**src/rtl/cpu_pkg.sv**
```systemverilog
// Shared definitions for the pipelined CPU: ALU opcodes, id_ctrl bit layout,
// the ID/EX latch record and its bubble value.
package cpu_pkg;

   localparam logic [3:0] ALUC_ADDU = 4'b0000;
   localparam logic [3:0] ALUC_SUBU = 4'b0001;
   localparam logic [3:0] ALUC_ADD  = 4'b0010;
   localparam logic [3:0] ALUC_SUB  = 4'b0011;
   localparam logic [3:0] ALUC_AND  = 4'b0100;
   localparam logic [3:0] ALUC_OR   = 4'b0101;
   localparam logic [3:0] ALUC_XOR  = 4'b0110;
   localparam logic [3:0] ALUC_NOR  = 4'b0111;
   localparam logic [3:0] ALUC_LUI  = 4'b1000;  // 100x
   localparam logic [3:0] ALUC_SLTU = 4'b1010;
   localparam logic [3:0] ALUC_SLT  = 4'b1011;
   localparam logic [3:0] ALUC_SLL  = 4'b1100;  // shifts occupy 11xx
   localparam logic [3:0] ALUC_SRL  = 4'b1101;
   localparam logic [3:0] ALUC_SRA  = 4'b1110;

   localparam int CTRL_ALU_SRC_IMM   = 0;
   localparam int CTRL_ALU_SRC_SHAMT = 1;
   localparam int CTRL_REG_WRITE     = 2;
   localparam int CTRL_MEM_READ      = 3;
   localparam int CTRL_MEM_WRITE     = 4;
   localparam int CTRL_WB_SEL_LSB    = 5;  // wb_sel occupies bits 7:5

   typedef struct packed {
      logic        valid;
      logic [7:0]  ctrl;
      logic [3:0]  aluc;
      logic [4:0]  shamt;
      logic [4:0]  rs;
      logic [4:0]  rt;
      logic [4:0]  rd;
      logic [31:0] imm;
      logic [31:0] rs_val;
      logic [31:0] rt_val;
   } ex_entry_t;

   // All-zero entry: invalid, no control side effects, aluc = ADDU.
   localparam ex_entry_t EX_BUBBLE = '0;

   // True when a nonzero destination is read by the instruction in ID.
   function automatic logic raw_match(input logic [4:0] rd,
                                      input logic [4:0] rs, input logic uses_rs,
                                      input logic [4:0] rt, input logic uses_rt);
      return (rd != 5'd0) && ((rd == rs && uses_rs) || (rd == rt && uses_rt));
   endfunction

endpackage

```
**src/rtl/ex_fwd_sel.sv**
```systemverilog
// Three-way operand forward select: EX/MEM beats MEM/WB, register 0 is never
// forwarded.
module ex_fwd_sel (
   input  logic [4:0]  reg_num,
   input  logic [31:0] latched_val,
   input  logic [4:0]  mem_rd,
   input  logic        mem_reg_write,
   input  logic [31:0] mem_fwd_val,
   input  logic [4:0]  wb_rd,
   input  logic        wb_reg_write,
   input  logic [31:0] wb_val,
   output logic [31:0] operand
);

   always_comb begin
      operand = latched_val;
      if (reg_num != 5'd0) begin
         if (mem_reg_write && mem_rd == reg_num)
            operand = mem_fwd_val;
         else if (wb_reg_write && wb_rd == reg_num)
            operand = wb_val;
      end
   end

endmodule

```
**src/rtl/ex_operand_stage.sv**
```systemverilog
// ID/EX register with load-use bubble insertion and ALU operand selection.
// Macro EX_FWD_EN enables the EX/MEM and MEM/WB forward muxes.
module ex_operand_stage
   import cpu_pkg::*;
(
   input  logic        clk,
   input  logic        rst,
   input  logic        stall,
   input  logic        flush,
   input  logic        id_valid,
   input  logic [31:0] id_rs_val,
   input  logic [31:0] id_rt_val,
   input  logic [31:0] id_imm,
   input  logic [4:0]  id_shamt,
   input  logic [3:0]  id_aluc,
   input  logic [4:0]  id_rs,
   input  logic [4:0]  id_rt,
   input  logic [4:0]  id_rd,
   input  logic        id_uses_rs,
   input  logic        id_uses_rt,
   input  logic [7:0]  id_ctrl,
   input  logic [4:0]  mem_rd,
   input  logic        mem_reg_write,
   input  logic [31:0] mem_fwd_val,
   input  logic [4:0]  wb_rd,
   input  logic        wb_reg_write,
   input  logic [31:0] wb_val,
   output logic        stall_req,
   output logic [31:0] alu_a,
   output logic [31:0] alu_b,
   output logic [3:0]  alu_aluc,
   output logic [31:0] ex_store_data,
   output logic [4:0]  ex_rd,
   output logic [7:0]  ex_ctrl,
   output logic        ex_valid
);

   ex_entry_t ex_reg;
   ex_entry_t ex_next;
   logic      load_use;

   always_comb begin
      ex_next        = EX_BUBBLE;
      ex_next.valid  = id_valid;
      ex_next.ctrl   = id_ctrl;
      ex_next.aluc   = id_aluc;
      ex_next.shamt  = id_shamt;
      ex_next.rs     = id_rs;
      ex_next.rt     = id_rt;
      ex_next.rd     = id_rd;
      ex_next.imm    = id_imm;
      ex_next.rs_val = id_rs_val;
      ex_next.rt_val = id_rt_val;
   end

   assign load_use = ex_reg.valid && ex_reg.ctrl[CTRL_MEM_READ] &&
                     raw_match(ex_reg.rd, id_rs, id_uses_rs, id_rt, id_uses_rt);

`ifdef EX_FWD_EN
   assign stall_req = load_use;
`else
   // Without forwarding every in-flight RAW producer must drain first.
   assign stall_req = load_use ||
      (ex_reg.valid && ex_reg.ctrl[CTRL_REG_WRITE] &&
       raw_match(ex_reg.rd, id_rs, id_uses_rs, id_rt, id_uses_rt)) ||
      (mem_reg_write && raw_match(mem_rd, id_rs, id_uses_rs, id_rt, id_uses_rt)) ||
      (wb_reg_write && raw_match(wb_rd, id_rs, id_uses_rs, id_rt, id_uses_rt));
`endif

   always_ff @(posedge clk) begin
      if (rst)
         ex_reg <= EX_BUBBLE;
      else if (flush)
         ex_reg <= EX_BUBBLE;
      else if (stall)
         ex_reg <= ex_reg;
      else if (stall_req)
         ex_reg <= EX_BUBBLE;
      else
         ex_reg <= ex_next;
   end

   // Index 0 is the rs operand, index 1 the rt operand.
   logic [31:0] src_val [2];
   logic [31:0] fwd_val [2];

   assign src_val[0] = ex_reg.rs_val;
   assign src_val[1] = ex_reg.rt_val;

`ifdef EX_FWD_EN
   logic [4:0] src_num [2];
   assign src_num[0] = ex_reg.rs;
   assign src_num[1] = ex_reg.rt;
`else
   logic unused_fwd_inputs;
   assign unused_fwd_inputs = ^{mem_fwd_val, wb_val, ex_reg.rs, ex_reg.rt};
`endif

   generate
      for (genvar gi = 0; gi < 2; gi++) begin : g_operand
`ifdef EX_FWD_EN
         ex_fwd_sel u_fwd_sel (
            .reg_num       (src_num[gi]),
            .latched_val   (src_val[gi]),
            .mem_rd        (mem_rd),
            .mem_reg_write (mem_reg_write),
            .mem_fwd_val   (mem_fwd_val),
            .wb_rd         (wb_rd),
            .wb_reg_write  (wb_reg_write),
            .wb_val        (wb_val),
            .operand       (fwd_val[gi])
         );
`else
         assign fwd_val[gi] = src_val[gi];
`endif
      end
   endgenerate

   assign alu_a         = ex_reg.ctrl[CTRL_ALU_SRC_SHAMT] ? {27'b0, ex_reg.shamt} : fwd_val[0];
   assign alu_b         = ex_reg.ctrl[CTRL_ALU_SRC_IMM] ? ex_reg.imm : fwd_val[1];
   assign alu_aluc      = ex_reg.aluc;
   assign ex_store_data = fwd_val[1];
   assign ex_rd         = ex_reg.rd;
   assign ex_ctrl       = ex_reg.ctrl;
   assign ex_valid      = ex_reg.valid;

endmodule

```
**config.mk**
```make
export PLATFORM = ihp-sg13g2
export DESIGN_NAME = ex_operand_stage
export DESIGN_NICKNAME = d
export VERILOG_FILES = /design/src/rtl/cpu_pkg.sv /design/src/rtl/ex_fwd_sel.sv /design/src/rtl/ex_operand_stage.sv
export SDC_FILE = /design/constraint.sdc
export NUM_CORES = 1
export LEC_CHECK = 0
export ABC_AREA = 1
export BUFFER_PORTS_ARGS = -buffer_cell sg13g2_buf_4
export CAP_MARGIN = 40
export CORE_ASPECT_RATIO = 1.5
export CORE_MARGIN = 25
export CORE_UTILIZATION = 55
export CTS_BUF_LIST = sg13g2_buf_2 sg13g2_buf_4 sg13g2_buf_8
export DETAILED_ROUTE_END_ITERATION = 8
export PLACE_DENSITY_LB_ADDON = 0.12
export SLEW_MARGIN = 10
export SYNTH_ARGS = -nofsm -noshare
export SYNTH_HDL_FRONTEND = slang
export SYNTH_SLANG_ARGS = --single-unit
```
**constraint.sdc**
```tcl
create_clock -name clk -period 1.7 [get_ports clk]
set_input_delay 0.34 -clock clk [delete_from_list [all_inputs] [get_ports clk]]
set_output_delay 0.34 -clock clk [all_outputs]
set_load 0.02 [all_outputs]
```
== After elaboration in Yosys (flattened, before gate mapping) ==
Index checks and enable logic that the tools add are counted.
W data, S select, Z words.
Operators by class
  $add $sub $neg: 0
  multiply operators: 0
  divide/modulo/power cells: 0
  order comparisons: 0
  equal/unequal tests: 6
  shifts and indexed selects: 0
  multiplexer cells: 3
  bitwise operators: 0
  reduce and logical (&&, ||, !) cells: 25
Operators by type and width (count)
  $mux W129: 1
  $mux W32: 2
  $eq A5 B5 Y1: 6
  $logic_and A1 B1 Y1: 15
  $reduce_bool A5 Y1: 3
  $logic_or A1 B1 Y1: 6
  $reduce_or A2 Y1: 1
Word-level totals
  flip-flop bits (word level): 119
  latch bits: 0
  bits in writable memories: 0
  bits in read-only memories: 0
  bits of input ports: 211
  output and inout bits: 115
  word-level logic and storage cells: 42
  memories: 0

== Logic depth before layout (Yosys ltp) ==
Gate-level depths: netlist of the first run.
  word-level depth: 9
  gate-level depth with buffers: 13
  gate-level depth less buffers: 11

== Worst setup path before layout of the first run ==
Ideal clock, no wire load.
  path kind: in2out
  start: in id_rs[1]
  end: out stall_req
  arrival time: 1.074 ns
  required time: 1.360 ns
  setup slack: 0.286 ns
  cell stages on the path: 7
  buffers on the path: 2
  cells stage by stage: xor2_1 > nor2_1 > nand3_1 > a21oi_2 > buf_16 > buf_16 > or2_1
Between the ends
  longest elaborated chain between the ends: 8
  elaborated cells on any way between the ends: 19
  classes of those cells: eq/ne (3); reduce/logical (16)
RTL lines
  start: declaration: RTL line ex_operand_stage.sv:16  | input logic [4:0] id_rs,
  $eq A5 B5 Y1: RTL line cpu_pkg.sv:47  | return (rd != 5'd0) && ((rd == rs && uses_rs) || (rd == rt && uses_rt));
  $logic_and A1 B1 Y1: RTL line cpu_pkg.sv:47
  $logic_or A1 B1 Y1: RTL line cpu_pkg.sv:47
  $logic_and A1 B1 Y1: RTL line cpu_pkg.sv:47
  $logic_and A1 B1 Y1 (on tied branches): RTL line ex_operand_stage.sv:56, ex_operand_stage.sv:64
  $logic_or A1 B1 Y1: RTL line ex_operand_stage.sv:63  | assign stall_req = load_use ||
  $logic_or A1 B1 Y1: RTL line ex_operand_stage.sv:65  | raw_match(ex_reg.rd, id_rs, id_uses_rs, id_rt, id_uses_rt)) ||
  $logic_or A1 B1 Y1 *: RTL line ex_operand_stage.sv:66  | (mem_reg_write && raw_match(mem_rd, id_rs, id_uses_rs, id_rt, id_uses_rt)) ||
  end: declaration: RTL line ex_operand_stage.sv:28  | output logic stall_req,
Mark *: on every way between the ends. The rest lies on a longest branch, timed or not.

== Worst setup path in the final report of the first run ==
  start: reg ex_reg (netlist bit ex_rd[0])
  end: out stall_req
Between the ends
  longest elaborated chain between the ends: 8
  elaborated cells on any way between the ends: 12
  classes of those cells: eq/ne (2); reduce/logical (10)
RTL lines
  start: declaration: RTL line ex_operand_stage.sv:38  | ex_entry_t ex_reg;
  start signal: assignment: RTL line ex_operand_stage.sv:76  | ex_reg <= ex_reg;
  start signal: assignment: RTL line ex_operand_stage.sv:80  | ex_reg <= ex_next;
  $eq A5 B5 Y1: RTL line cpu_pkg.sv:47
  $logic_and A1 B1 Y1: RTL line cpu_pkg.sv:47
  $logic_or A1 B1 Y1: RTL line cpu_pkg.sv:47
  $logic_and A1 B1 Y1 *: RTL line cpu_pkg.sv:47
  $logic_and A1 B1 Y1 (on tied branches): RTL line ex_operand_stage.sv:56, ex_operand_stage.sv:64
  $logic_or A1 B1 Y1 *: RTL line ex_operand_stage.sv:63
  $logic_or A1 B1 Y1 *: RTL line ex_operand_stage.sv:65
  $logic_or A1 B1 Y1 *: RTL line ex_operand_stage.sv:66
Marked as above.

==> results of run 1 <==
## layer usage
layer	global-route usage (%)	routed length (um)	up-vias
Metal4	0	801	0
Metal2	26.4	20200	3125
Metal1	-	-	4030
Metal5	0	0	-
Metal3	15.8	15900	99
## where the power goes
group / switching [uW] / internal [uW]
Clock: 1000 / 2120
Combinational: 472 / 581
Sequential: 41.1 / 3910
## synthesized netlist by cell type (all sizes together)
master  instances
nor2b         268
nand3           5
nor2           21
nor4            3
dfrbpq        119
mux2           37
or2             1
xnor2           3
buf           123
o21ai           6
nand2         270
a21oi           3
tiehi           1
inv            14
nor3          121
xor2           13
## worst min-delay path, cell delays in order
cell and delay, ns:
buf_4 0.06, nand2_1 0.04, nor3_2 0.04, nor2b_2 0.05, nor2b_2 0.03
## what timing repair did
| item | 4_1_cts | 5_1_grt |
|---|---|---|
| setup buffers | 0 | 6 |
| resized for setup | 0 | 2 |
| hold endpoints to repair | 0 | 0 |
| setup endpoints to repair | 0 | 1 |
## metrics by stage
step	worst slack (ns)	setup TNS (ns)	util (%)	std cells
after global placement	0.0593	0	71.6	1407
after CTS	0.0469	0	75.9	1466
after detailed placement	-0.136	-0.980	71.6	1408
after floorplan	0.286	0	-	1126
final	0.141	0	76.1	1472
after global routing	0.00642	0	76.1	1472
## worst max path at each step
stage	slack, ns	startpoint	end	depth (start not counted)
after floorplan	0.29	id_rs[1]	stall_req	7
after global placement	0.06	id_rt[1]	ex_reg[62]	12
after detailed placement	-0.14	id_rt[1]	ex_reg[86]	13
after CTS	0.05	id_rt[1]	stall_req	9
after global routing	0.006	ex_rd[4]	stall_req	8
final	0.14	ex_rd[0]	stall_req	10
## cells by family after synthesis
| family | Yosys count | share of synthesized area, % |
|---|---|---|
| AOI/OAI and AO/OA | 9 | 0.549 |
| DFF | 119 | 36.7 |
| and+or+nand+nor | 689 | 45.2 |
| muxes | 37 | 4.23 |
| xor gates and xnor gates | 16 | 1.46 |
| buffers and inverters | 137 | 11.8 |
| other | 1 | 0.0457 |
## cell type report
| cell class | instances | share of cell area, % |
|---|---|---|
| flip-flops and latches | 119 | 27.2 |
| tie cells | 119 | 4.02 |
| clock buffers | 49 | 5.38 |
| multi-input cells | 751 | 38.0 |
| inverters | 14 | 0.490 |
| clock inverters | 9 | 0.228 |
| repair buffers | 411 | 24.7 |
==> out/qor.csv, run 1 <==
stage,metric,value,unit
run_status,status,finished with violations,
run_status,failing checks,fanout limit,
setup_path,worst reg2reg startpoint,ex_rd[0],
floorplanning,# Taps,0,
setup_path,Critical Path Max Stage Delay,0.26,ns
route,Via Count,7254,
setup_path,worst r2r dst,ex_rd[4],
global_route,largest net degree at the start of global routing,17,
setup_path,CP bufs+invs,2,
cts,H-tree level count,5,
setup_path,Worst Path Arrival,1.22,ns
floorplanning,row cnt,54,
cts,CTS tree,built,
logic_synthesis,mean cell area of the mapped netlist,15.7,um^2
logic_synthesis,ranking of synthesized cells by area,"dfrbpq_1 37%, nor2b_2 16%, nand2_1 12%, nor3_2 10%, buf_16 6.3%",
power_and_ir_drop,Pwr Total,8120,uW
logic_synthesis,area of the mapped netlist,15900,um^2
power_and_ir_drop,Power Dens Cells,378,nW/um^2
route,drt via density,4.93,
setup_path,CP max FO,5,
setup_path,CP Cell Sequence,"inv_4, nand2_1, o21ai_1, nor2_1, nand3_1, nand2_1, nand2_1, nand2_2, or2_1, buf_4",
cts,hold buffer count at CTS,0,
final_layout,n_diodes,0,
logic_synthesis,post-synth top area share,36.7,%
route,Detailed Route WL,36900,um
route,Final ANT Viol Nets,0,
final_layout,Layout fillers,1318,
setup_path,Worst R2R Path Depth,13,
final_layout,register area,5830,um^2
cts,Inserted Clock Buffers,49,
timing,fin crit share,91.7,%
route,initial DRC count,378,
logic_synthesis,count of warnings emitted by yosys,1,
power_and_ir_drop,maximum VDD drop,12400,uV
setup_path,critical path required time,1.36,ns
final_layout,number of flip-flops in the largest register,69,
global_route,GRT Total Usage,10.2,%
cts,Clock transition at path regs,0.02,ns
floorplanning,Placeable Area,28200,um^2
floorplanning,Die Ht,258,um
place,GPL Wtd Cong,0.583,
global_route,antenna violations before repair,0,
cts,Clock Latency Late Sink,0.30,ns
final_layout,Multi-input gate area,8160,um^2
setup_path,CP max stage cell,dfrbpq_1,
timing,max frequency,641,MHz
route,DR WL/cell,25.1,um
setup_path,CP Launch Type,register,
setup_path,reg-to-reg setup timing slack,0.25,ns
worst_hold_path,Hold Path End,ex_reg[90],
cts,Root Buffer,buf_8,
place,PortBufs,261,
logic_synthesis,Yosys cell types,25,
final_layout,"commonest cells after routing, fill and taps aside","269 x nand2_1, 266 x buf_4, 198 x nor2b_2, 119 x tiehi, 117 x dfrbpq_1",
timing,max-fanout violation count,1,
logic_synthesis,leading area contributor after synthesis,dfrbpq_1,
final_layout,"commonest non-fill, non-tap cell in the layout",nand2_1,
setup_path,critical path class,register to output port,
final_layout,Syn-to-layout area delta,35.3,%
setup_path,CP endpoint kind,output port,
route,drc violations,0,
logic_synthesis,register area share after synthesis,36.7,%
timing,Tmin final,1.56,ns
floorplanning,Initial Util,56.2,%
run,Max-Cap Viols,0,
timing,Fin. Hold Viols,0,
power_and_ir_drop,static leakage,0.595,uW
logic_synthesis,Mapped Cells,1008,
logic_synthesis,Synth Register Bits,119,
floorplanning,Die Wd,189,um
timing,Clock Skews,0.0101,ns
timing,normalized max-slew margin,90.2,%
place,placed inst area,20200,um^2
timing,RSZ-0062 raised after global routing,false,
global_route,first-pass GRT wire length,56000,um
global_route,via count of the first global-routing pass,7875,
setup_path,"Top cell by count, worst path",nand2_1,
worst_hold_path,WHS Path Cells,5,
final_layout,post-route cell area,21500,um^2
cts,clk buf depth,3,
final_layout,# nets final,1676,
route,first drt pass iteration count,4,
cts,CTS sink cnt,119,
final_layout,share of cells above drive strength 1,45.2,%
floorplanning,IO Pins,326,
timing,count of final max-slew check failures,0,
setup_path,Crit path max-delay family,simple AND/OR/NAND/NOR gates,
global_route,remaining global-route overflow,0,
timing,worst hold slack,0.291,ns
floorplanning,Die Area,48700,um^2
worst_hold_path,hold path start,id_imm[26],
worst_hold_path,HP Class,input port to register,
place,post-DP HPWL,30500,um
timing,Slew @ Worst Pin,0.245,ns
timing,# setup viols final,0,
No activity file was read; power rests on OpenSTA's default activity.
==> run 2: changes to the inputs <==
--- a/config.mk
+++ b/config.mk
@@ -14,6 +14,7 @@
 export CTS_BUF_LIST = sg13g2_buf_2 sg13g2_buf_4 sg13g2_buf_8
 export DETAILED_ROUTE_END_ITERATION = 8
 export PLACE_DENSITY_LB_ADDON = 0.12
+export RECOVER_POWER = 100
 export SLEW_MARGIN = 10
 export SYNTH_ARGS = -nofsm -noshare
 export SYNTH_HDL_FRONTEND = slang
==> constraint.sdc (replaced) <==
create_clock -name clk -period 1.9 [get_ports clk]
set_input_delay 0.38 -clock clk [delete_from_list [all_inputs] [get_ports clk]]
set_output_delay 0.38 -clock clk [all_outputs]
set_load 0.02 [all_outputs]
==> run 2 against run 1 <==
The flow still finishes with violations (fanout limit); critical path depth down 6; non-clock buffer count shrank 19; die area stayed put; combinational power down 20%; cell count decreased by 1.3%; register-to-register slack worse by 0.02 ns; count of clock-buffer cells in the layout unchanged; cell area decreased by 8.5%; setup slack improved by 0.038 ns; worst hold slack gained 0.037 ns; flip-flop and latch count unchanged; largest cell class unchanged.
==> out/qor.csv, run 2 (synthesis results as in run 1) <==
stage,metric,value,unit,change
floorplanning,row cnt,54,,unchanged
timing,RSZ-0062 raised after global routing,false,,unchanged
floorplanning,Initial Util,56.2,%,unchanged
place,GPL Wtd Cong,0.579,,was 0.583
global_route,remaining global-route overflow,0,,unchanged
route,initial DRC count,471,,was 378
timing,max frequency,581,MHz,
final_layout,non-filler instance count after layout,1453,,was 1472
setup_path,critical path class,register to output port,,unchanged
timing,Fin. Hold Viols,0,,unchanged
worst_hold_path,WHS Path Cells,5,,unchanged
cts,Clock transition at path regs,0.02,ns,about the same
run_status,status,finished with violations,,unchanged
timing,fin crit share,90.6,%,
setup_path,Critical Path Start,ex_ctrl[0],,was ex_rd[0]
final_layout,"commonest non-fill, non-tap cell in the layout",nand2_1,,unchanged
timing,"Worst Setup Slack, final",0.179,ns,was 0.141 ns
global_route,GRT Total Usage,10.2,%,about the same
route,drt via density,5.00,,was 4.93
timing,normalized max-slew margin,81.7,%,was 90.2%
route,DR WL/cell,25.3,um,was 25.1 um
place,placed inst area,20000,um^2,was 20200 um^2
timing,max-fanout violation count,1,,unchanged
setup_path,Worst Path Arrival,1.34,ns,was 1.22 ns
setup_path,CP max FO,8,,was 5
setup_path,critical path required time,1.52,ns,was 1.36 ns
cts,Setup Buffers After CTS,0,,unchanged
power_and_ir_drop,static leakage,0.653,uW,was 0.595 uW
final_layout,post-route cell area,19700,um^2,was 21500 um^2
cts,H-tree level count,5,,unchanged
cts,Post-CTS Resized,0,,unchanged
cts,Inserted Clock Buffers,49,,unchanged
timing,Clock Skews,0.00755,ns,was 0.0101 ns
run,Max-Cap Viols,0,,unchanged
floorplanning,Die Area,48700,um^2,unchanged
route,Final ANT Viol Nets,0,,unchanged
cts,Root Buffer,buf_8,,unchanged
final_layout,number of flip-flops in the largest register,69,,unchanged
route,Detailed Route WL,36700,um,was 36900 um
global_route,largest net degree at the start of global routing,17,,unchanged
power_and_ir_drop,maximum VDD drop,7200,uV,was 12400 uV
global_route,via count of the first global-routing pass,7762,,was 7875
final_layout,Syn-to-layout area delta,23.9,%,was 35.3%
run_status,failing checks,fanout limit,,unchanged
floorplanning,Die Ht,258,um,unchanged
route,drc violations,0,,unchanged
setup_path,Worst R2R Path Depth,14,,was 13
setup_path,CP Launch Type,register,,unchanged
timing,Tmin final,1.72,ns,
timing,setup TNS,0,ns,unchanged
cts,Clock Latency Late Sink,0.30,ns,about the same
final_layout,# nets final,1657,,was 1676
final_layout,share of cells above drive strength 1,30.4,%,was 45.2%
worst_hold_path,hold path start,id_rs_val[7],,was id_imm[26]
route,first drt pass iteration count,4,,unchanged
cts,CTS sink cnt,119,,unchanged
final_layout,"commonest cells after routing, fill and taps aside","269 x nand2_1, 222 x buf_1, 195 x nor2b_2, 152 x buf_4",,"was 269 x nand2_1, 266 x buf_4, 198 x nor2b_2, 119 x tiehi, 117 x dfrbpq_1"
timing,Slew @ Worst Pin,0.458,ns,was 0.245 ns
place,post-DP HPWL,30300,um,was 30500 um
floorplanning,# Taps,0,,unchanged
place,PortBufs,261,,unchanged
timing,# setup viols final,0,,unchanged
place,Placed Cells,1395,,was 1408
setup_path,CP endpoint kind,output port,,unchanged
floorplanning,IO Pins,326,,unchanged
floorplanning,Die Wd,189,um,unchanged
cts,clk buf depth,3,,unchanged
final_layout,n_diodes,0,,unchanged
floorplanning,Placeable Area,28200,um^2,unchanged
timing,count of final max-slew check failures,0,,unchanged
route,Via Count,7259,,was 7254
place,Place WS,0.203,ns,was -0.136 ns
power_and_ir_drop,Power Dens Cells,365,nW/um^2,was 378 nW/um^2
cts,CTS tree,built,,unchanged
setup_path,worst reg2reg startpoint,ex_rd[2],,was ex_rd[0]
cts,hold buffer count at CTS,0,,unchanged
global_route,antenna violations before repair,0,,unchanged
global_route,first-pass GRT wire length,55600,um,was 56000 um
worst_hold_path,HP Class,input port to register,,unchanged
## run 2: changes by cell type in the layout (fill, tap and decap cells not counted), moves of 7 or more
cell / previous run / this run
nor3_1: 22 / 103
buf_1: 106 / 222
nor3_2: 99 / 18
buf_8: 71 / 57
buf_4: 266 / 152
buf_2: 17 / 10
## run 2: through the flow
| step | total power (uW) | hold WS (ns) | utilization [%] |
|---|---|---|---|
| floorplan | 4120 | 0.338 | - |
| global placement | 4470 | 0.356 | 70.7 |
| detailed placement | 4480 | 0.361 | 70.7 |
| CTS | 7290 | 0.310 | 75.0 |
| global route | 7410 | 0.307 | 69.7 |
| finish | 7180 | 0.328 | 69.7 |
## run 2: layer usage
metal	vias to the layer above	routed length, um	GRT usage (%)
Metal3	68	16200	15.7
Metal1	3993	-	-
Metal4	2	286	0
Metal2	3196	20200	26.2
Metal5	-	7	0
## run 2: layout make-up
class                      instances  area, um^2
tie                              119         864
timing repair buffer             392        4100
clock inverter                     9        49.0
sequential                       119        5830
multi-input combinational        751        7560
fill                            1496        8560
clock buffer                      49        1160
inverter                          14         103
## run 2: worst max-delay path: stages (launching register included)
cell and delay (ns):
dfrbpq_1 0.32, buf_1 0.24, buf_2 0.18, mux2_1 0.18, buf_1 0.13
## run 2: power breakdown
part | internal (uW) | switching [uW] | total (uW)
combinational | 443 | 401 | 844
sequential | 3490 | 34.4 | 3530
clock | 1900 | 909 | 2810
total | 5830 | 1340 | 7180
## run 2: path summary, 6_finish.rpt
kind,slack (ns),end
max,0.18,alu_b[12]
max reg2reg,0.23,ex_store_data[12]
min,0.33,ex_reg[39]
min reg2reg,0.37,ex_reg[95]
